==> src/rtl/minv_mdiv_host.sv <==
// Host sequencer for the modular inverse/division core: loads p/a/b as 16-bit words,
// starts the core, waits for rdy and unloads the selected result register. Optional WAIT timeout: MINV_HOST_TIMEOUT_EN.
module minv_mdiv_host #(
    parameter int unsigned TIMEOUT = 65535
) (
    input  logic         clk,
    input  logic         rst,
    input  logic         cmd_valid,
    output logic         cmd_ready,
    input  logic         cmd_mdiv,
    input  logic         cmd_reload_p,
    input  logic [255:0] op_a,
    input  logic [255:0] op_b,
    input  logic [255:0] op_p,
    output logic [255:0] res,
    output logic         res_valid,
    output logic         res_err,
    output logic         busy,
    output logic [15:0]  datain,
    output logic         loada,
    output logic         loadb,
    output logic         loadp,
    output logic         outx1,
    output logic         outx2,
    output logic         minv_mdiv,
    output logic         minv_mdiv_en,
    input  logic         minv_mdiv_rdy,
    input  logic         minv_mdiv_flag,
    input  logic [15:0]  regx1out,
    input  logic [15:0]  regx2out
);

    typedef enum logic [2:0] {
        S_IDLE,
        S_LOADP,
        S_LOADA,
        S_LOADB,
        S_START,
        S_WAIT,
        S_UNLOAD,
        S_DONE
    } state_t;

    state_t        state_q, state_d;
    logic [3:0]    word_cnt_q;
    logic [7:0]    word_base;
    logic [255:0]  a_q, b_q, p_q, res_q;
    logic          mdiv_q, p_loaded_q, sel_q, wait_armed_q;
    logic          accept, last_word, core_done, timeout_hit;

    assign word_base = {word_cnt_q, 4'b0000};
    assign last_word = (word_cnt_q == 4'hF);
    assign accept    = cmd_valid & cmd_ready;
    // wait_armed_q is set only after one full WAIT cycle, masking rdy in the first one
    assign core_done = (state_q == S_WAIT) & wait_armed_q & minv_mdiv_rdy;
    assign res       = res_q;

`ifdef MINV_HOST_TIMEOUT_EN
    localparam logic [15:0] WAIT_LAST = 16'(TIMEOUT - 1);
    logic [15:0] wait_cnt_q;
    logic        res_err_q;

    assign timeout_hit = (state_q == S_WAIT) && !core_done && (wait_cnt_q == WAIT_LAST);
    assign res_err     = res_err_q;
`else
    assign timeout_hit = 1'b0;
    assign res_err     = 1'b0;
`endif

    always_ff @(posedge clk) begin
        if (!rst) begin
            state_q <= S_IDLE;
        end else begin
            state_q <= state_d;
        end
    end

    always_comb begin
        state_d      = state_q;
        cmd_ready    = 1'b0;
        datain       = '0;
        loada        = 1'b0;
        loadb        = 1'b0;
        loadp        = 1'b0;
        outx1        = 1'b0;
        outx2        = 1'b0;
        minv_mdiv_en = 1'b0;
        res_valid    = 1'b0;
        busy         = (state_q != S_IDLE);
        minv_mdiv    = (state_q != S_IDLE) & ~mdiv_q;
        case (state_q)
            S_IDLE: begin
                cmd_ready = rst;
                if (cmd_valid && rst) begin
                    state_d = (cmd_reload_p || !p_loaded_q) ? S_LOADP : S_LOADA;
                end
            end
            S_LOADP: begin
                loadp  = 1'b1;
                datain = p_q[word_base +: 16];
                if (last_word) state_d = S_LOADA;
            end
            S_LOADA: begin
                loada  = 1'b1;
                datain = a_q[word_base +: 16];
                if (last_word) state_d = mdiv_q ? S_LOADB : S_START;
            end
            S_LOADB: begin
                loadb  = 1'b1;
                datain = b_q[word_base +: 16];
                if (last_word) state_d = S_START;
            end
            S_START: begin
                minv_mdiv_en = 1'b1;
                state_d      = S_WAIT;
            end
            S_WAIT: begin
                if (core_done) begin
                    state_d = S_UNLOAD;
                end else if (timeout_hit) begin
                    state_d = S_DONE;
                end
            end
            S_UNLOAD: begin
                outx1 = ~sel_q;
                outx2 = sel_q;
                if (last_word) state_d = S_DONE;
            end
            S_DONE: begin
                res_valid = 1'b1;
                state_d   = S_IDLE;
            end
            default: state_d = S_IDLE;
        endcase
    end

    always_ff @(posedge clk) begin
        if (!rst) begin
            word_cnt_q   <= '0;
            a_q          <= '0;
            b_q          <= '0;
            p_q          <= '0;
            res_q        <= '0;
            mdiv_q       <= 1'b0;
            p_loaded_q   <= 1'b0;
            sel_q        <= 1'b0;
            wait_armed_q <= 1'b0;
`ifdef MINV_HOST_TIMEOUT_EN
            wait_cnt_q   <= '0;
            res_err_q    <= 1'b0;
`endif
        end else begin
            // 4-bit counter wraps to zero exactly as each 16-word phase ends
            if (state_q inside {S_LOADP, S_LOADA, S_LOADB, S_UNLOAD}) begin
                word_cnt_q <= word_cnt_q + 4'd1;
            end else begin
                word_cnt_q <= '0;
            end
            wait_armed_q <= (state_q == S_WAIT);
            if (accept) begin
                a_q    <= op_a;
                b_q    <= op_b;
                p_q    <= op_p;
                mdiv_q <= cmd_mdiv;
                res_q  <= '0;
            end
            if (state_q == S_LOADP && last_word) begin
                p_loaded_q <= 1'b1;
            end
            if (core_done) begin
                sel_q <= minv_mdiv_flag;
            end
            if (state_q == S_UNLOAD) begin
                res_q[word_base +: 16] <= sel_q ? regx2out : regx1out;
            end
`ifdef MINV_HOST_TIMEOUT_EN
            wait_cnt_q <= (state_q == S_WAIT) ? wait_cnt_q + 16'd1 : '0;
            if (accept) begin
                res_err_q <= 1'b0;
            end
            if (timeout_hit) begin
                res_err_q  <= 1'b1;
                res_q      <= '0;
                p_loaded_q <= 1'b0;
            end
`endif
        end
    end

endmodule

==> config.mk <==
export PLATFORM = asap7
export DESIGN_NAME = minv_mdiv_host
export DESIGN_NICKNAME = d
export VERILOG_FILES = /design/src/rtl/minv_mdiv_host.sv
export SDC_FILE = /design/constraint.sdc
export NUM_CORES = 2
export LEC_CHECK = 0
export BUFFER_PORTS_ARGS = -buffer_cell BUFx2_ASAP7_75t_R
export CAP_MARGIN = 0
export CELL_PAD_IN_SITES_DETAIL_PLACEMENT = 0
export CELL_PAD_IN_SITES_GLOBAL_PLACEMENT = 1
export CORE_MARGIN = 1
export CORE_UTILIZATION = 46
export CORNER = TC
export CTS_BUF_LIST = BUFx16f_ASAP7_75t_R
export CTS_CLUSTER_SIZE = 8
export DETAILED_ROUTE_END_ITERATION = 7
export PLACE_DENSITY_LB_ADDON = 0.1
export SKIP_LAST_GASP = 1
export SLEW_MARGIN = 15
export SYNTH_ARGS = -nofsm -noshare
export SYNTH_HDL_FRONTEND = slang
export SYNTH_SLANG_ARGS = --single-unit
==> constraint.sdc <==
# times in ps, capacitances in fF
create_clock -name clk -period 990 [get_ports clk]
set_clock_uncertainty 10 [all_clocks]
set_input_delay 198 -clock clk [delete_from_list [all_inputs] [get_ports clk]]
set_output_delay 198 -clock clk [all_outputs]
set_load 0.5 [all_outputs]
==> qor.csv <==
stage,metric,value,unit
cts,hold-fix buffers at CTS,0,
placement,routability cong.,0.6236,
cts,Clock transition at path regs,10,ps
setup_path,worst r2r src,word_cnt_q[1]$_SDFF_PN0_,
cells_and_area,fraction of layout cells with a size suffix above 1,31.18,%
cts,clk buf depth,3,
sta,final period utilization,87.29,%
floorplan,Die X,41.23,µm
route,DR iter-0 viols,2237,
placement,I/O Buffers,1088,
synthesis,largest family of logic cells by synthesized area,simple AND/OR/NAND/NOR gates,
setup_path,crit path launch,word_cnt_q[1]$_SDFF_PN0_,
synthesis,mapped cell area,707.9,µm²
setup_path,startpoint type of the worst setup path,register,
setup_path,reg2reg setup slack,374,ps
synthesis,Mapped Cells,6100,
cts,CTS tree,built,
synthesis,simple logic cell fraction of the synthesized area,23.92,%
cts,htree depth,4,
setup_path,crit path DAT,656,ps
route,drt wl/cell,3.505,µm
cells_and_area,fillcell total,8352,
floorplan,area of the core,0.001522,mm²
global_route,total track usage,17.04,%
setup_path,Setup CP Type,reg2out,
floorplan,die area,0.001700,mm²
power_and_ir_drop,PwrDens,5311,mW/mm²
setup_path,WP data required,782,ps
synthesis,syn nets,6907,
route,total number of vias,59790,
synthesis,#FFs+latches synth,1035,
floorplan,IO Count,1090,
cts,postcts setup bufs,0,
route,ANT nets after route,0,
global_route,vias in the first global route,49350,
power_and_ir_drop,Lkg Pwr,849.2,nW
placement,DP Area,763.2,µm²
cells_and_area,"most common cell after layout, fill and taps aside",INVx1,
sta,relative slew slack,3.965,%
min_path,hold endpoint,a_q[52]$_SDFFE_PN0P_,
route,DR pass1 iterations,6,
cells_and_area,most frequent cells in the layout,"1,140 x INVx1, 1,087 x BUFx2, 1,031 x DFFHQNx1",
sta,setup TNS,0,ps
route,DRT Wirelength,25420,µm
cts,Clk Tree Root Cell,BUFx16f,
sta,Tmin final,864.2,ps
sta,RSZ-0062 raised after global routing,no,
power_and_ir_drop,worst-case vdd ir drop,0.002485,V
sta,"Slew Viols, Final",0,
min_path,Worst Hold Launch,a_q[52]$_SDFFE_PN0P_,
cells_and_area,fin area,821.6,µm²
run,maxcap violations,0,
setup_path,CP max FO,109,
synthesis,post-synthesis compound-gate area fraction,20.75,%
power_and_ir_drop,total power,4.364,mW
synthesis,post-synth cell types,32,
placement,hpwl dp,18130,µm
floorplan,Initial Util,46.50,%
global_route,largest net degree at the start of global routing,181,
sta,Slew @ Worst Pin,307.3,ps
min_path,Worst Hold Depth,3,
global_route,grt ovf,0,
synthesis,sequential area share after synthesis,42.64,%
global_route,first-pass GRT wire length,34420,µm
cells_and_area,final net count,7675,
setup_path,worst r2r dst,res[229]$_SDFF_PN0_,
cts,clock sink total,1035,
setup_path,r2r worst-path depth,5,
synthesis,XOR/XNOR Fraction of Synth Area,0,%
synthesis,Mapped Avg Cell Area,0.1160,µm²
cts,# resized after CTS,0,
cells_and_area,antenna cells,0,
run_status,status,"finished, final reports clean",
route,DRC,0,
sta,fmax,1157,MHz
synthesis,Syn. warnings,1,
floorplan,FP Rows,144,
cts,clock latency on the worst-skew pair,100,ps
sta,final hold vios,0,
min_path,HP Class,reg2reg,
sta,count of final setup violators,0,
cts,CTS buffer count,147,
route,mean number of vias per cell,8.243,
floorplan,die height,41.23,µm
synthesis,adder and majority cell fraction of the synthesized area,0,%
setup_path,Critical Path End Type,output port,
cells_and_area,Area Growth Syn to Fin,16.06,%
[power breakdown]
group / total, mW / switching [mW] / leakage, nW / internal [mW]
Sequential: 1.67 / 0.0995 / 231 / 1.57
Clock: 1.64 / 0.584 / 80.7 / 1.06
Combinational: 1.05 / 0.574 / 538 / 0.476
[worst max-delay path, stage by stage (launching register included)]
cell	delay (ps)
DFFHQNx3	122
BUFx10	70
BUFx24	46
OA211x2	66
OR3x1	37
AO33x2	54
OR4x1	51
BUFx2	26
[metal layers]
| metal | share of wire (%) | vias to the layer above | wire length [µm] | global-route usage (%) |
|---|---|---|---|---|
| M3 | 45 | 5369 | 11410 | 32.02 |
| M5 | 4.6 | 6 | 1160 | 4.979 |
| M1 | - | 21540 | - | - |
| M7 | 0 | - | 0 | 0 |
| M2 | 36 | 32000 | 9031 | 39.09 |
| M6 | 0.031 | 0 | 8 | 0 |
| M4 | 15 | 875 | 3814 | 7.824 |
[how the worst max path moves through the flow]
stage | slack [ps] | to | depth (start not counted)
2_1_floorplan | 495 | datain[13] | 8
3_3_place_gp | 248 | datain[11] | 7
3_5_place_dp | 243 | datain[11] | 7
4_1_cts | 127 | datain[11] | 7
5_1_grt | 103 | datain[12] | 7
6_report | 126 | datain[13] | 7
[registers in the layout, indices dropped and copies added, names as in the netlist]
name,cells
mdiv_q,1
p_q,256
word_cnt_q,4
wait_armed_q,1
res,256
b_q,256
p_loaded_q,1
sel_q,1
state_q,3
a_q,256
[stage by stage]
stage	cells	hold slack [ps]	utilization [%]	worst slack [ps]
after floorplan	6100	63.58	-	495.4
after global placement	7063	65.37	50.14	248.5
after detailed placement	7063	65.35	50.14	242.7
after global routing	7253	67.84	53.97	103.3
final	7253	66.13	53.97	125.8
after CTS	7236	66.00	53.54	126.8
[synthesized netlist by cell type (all sizes together)]
cell type | instances | area, µm²
OR5 | 5 | 0.5978
AND5 | 4 | 0.4666
OR4 | 47 | 4.797
AO21 | 948 | 82.93
OA211 | 311 | 36.28
OA221 | 4 | 0.9331
TIELO | 1 | 0.04374
INV | 1133 | 49.64
AO22 | 10 | 1.312
AND2 | 350 | 30.68
AND4 | 11 | 1.123
AND3 | 989 | 86.52
AO221 | 42 | 6.124
NAND2 | 298 | 26.07
BUF | 524 | 40.15
NOR2 | 6 | 0.5249
AO33 | 16 | 2.333
OA222 | 17 | 2.974
OR2 | 2 | 0.1750
OR3 | 210 | 18.37
OA21 | 134 | 13.68
DFFHQN | 1035 | 301.8
AOI21 | 1 | 0.1166
OAI21 | 2 | 0.2333
[cell type report]
class	instances	area (µm²)	area share, %
tie cells	1	0.04374	0.005324
inverters	1133	49.72	6.052
repair buffers	1143	91.34	11.12
clock inverters	21	2.989	0.3638
multi-input cells	3407	316.3	38.50
well taps	361	10.53	1.281
flip-flops and latches	1035	301.9	36.75
clock buffers	152	48.76	5.934
[kinds of logic after synthesis]
group	Yosys count
AO/OA/AOI/OAI	1485
AND/OR/NAND/NOR	1922
flip-flops	1035
buffers and inverters	1657
other	1
Note: power is estimated with default switching activity, not from simulation.
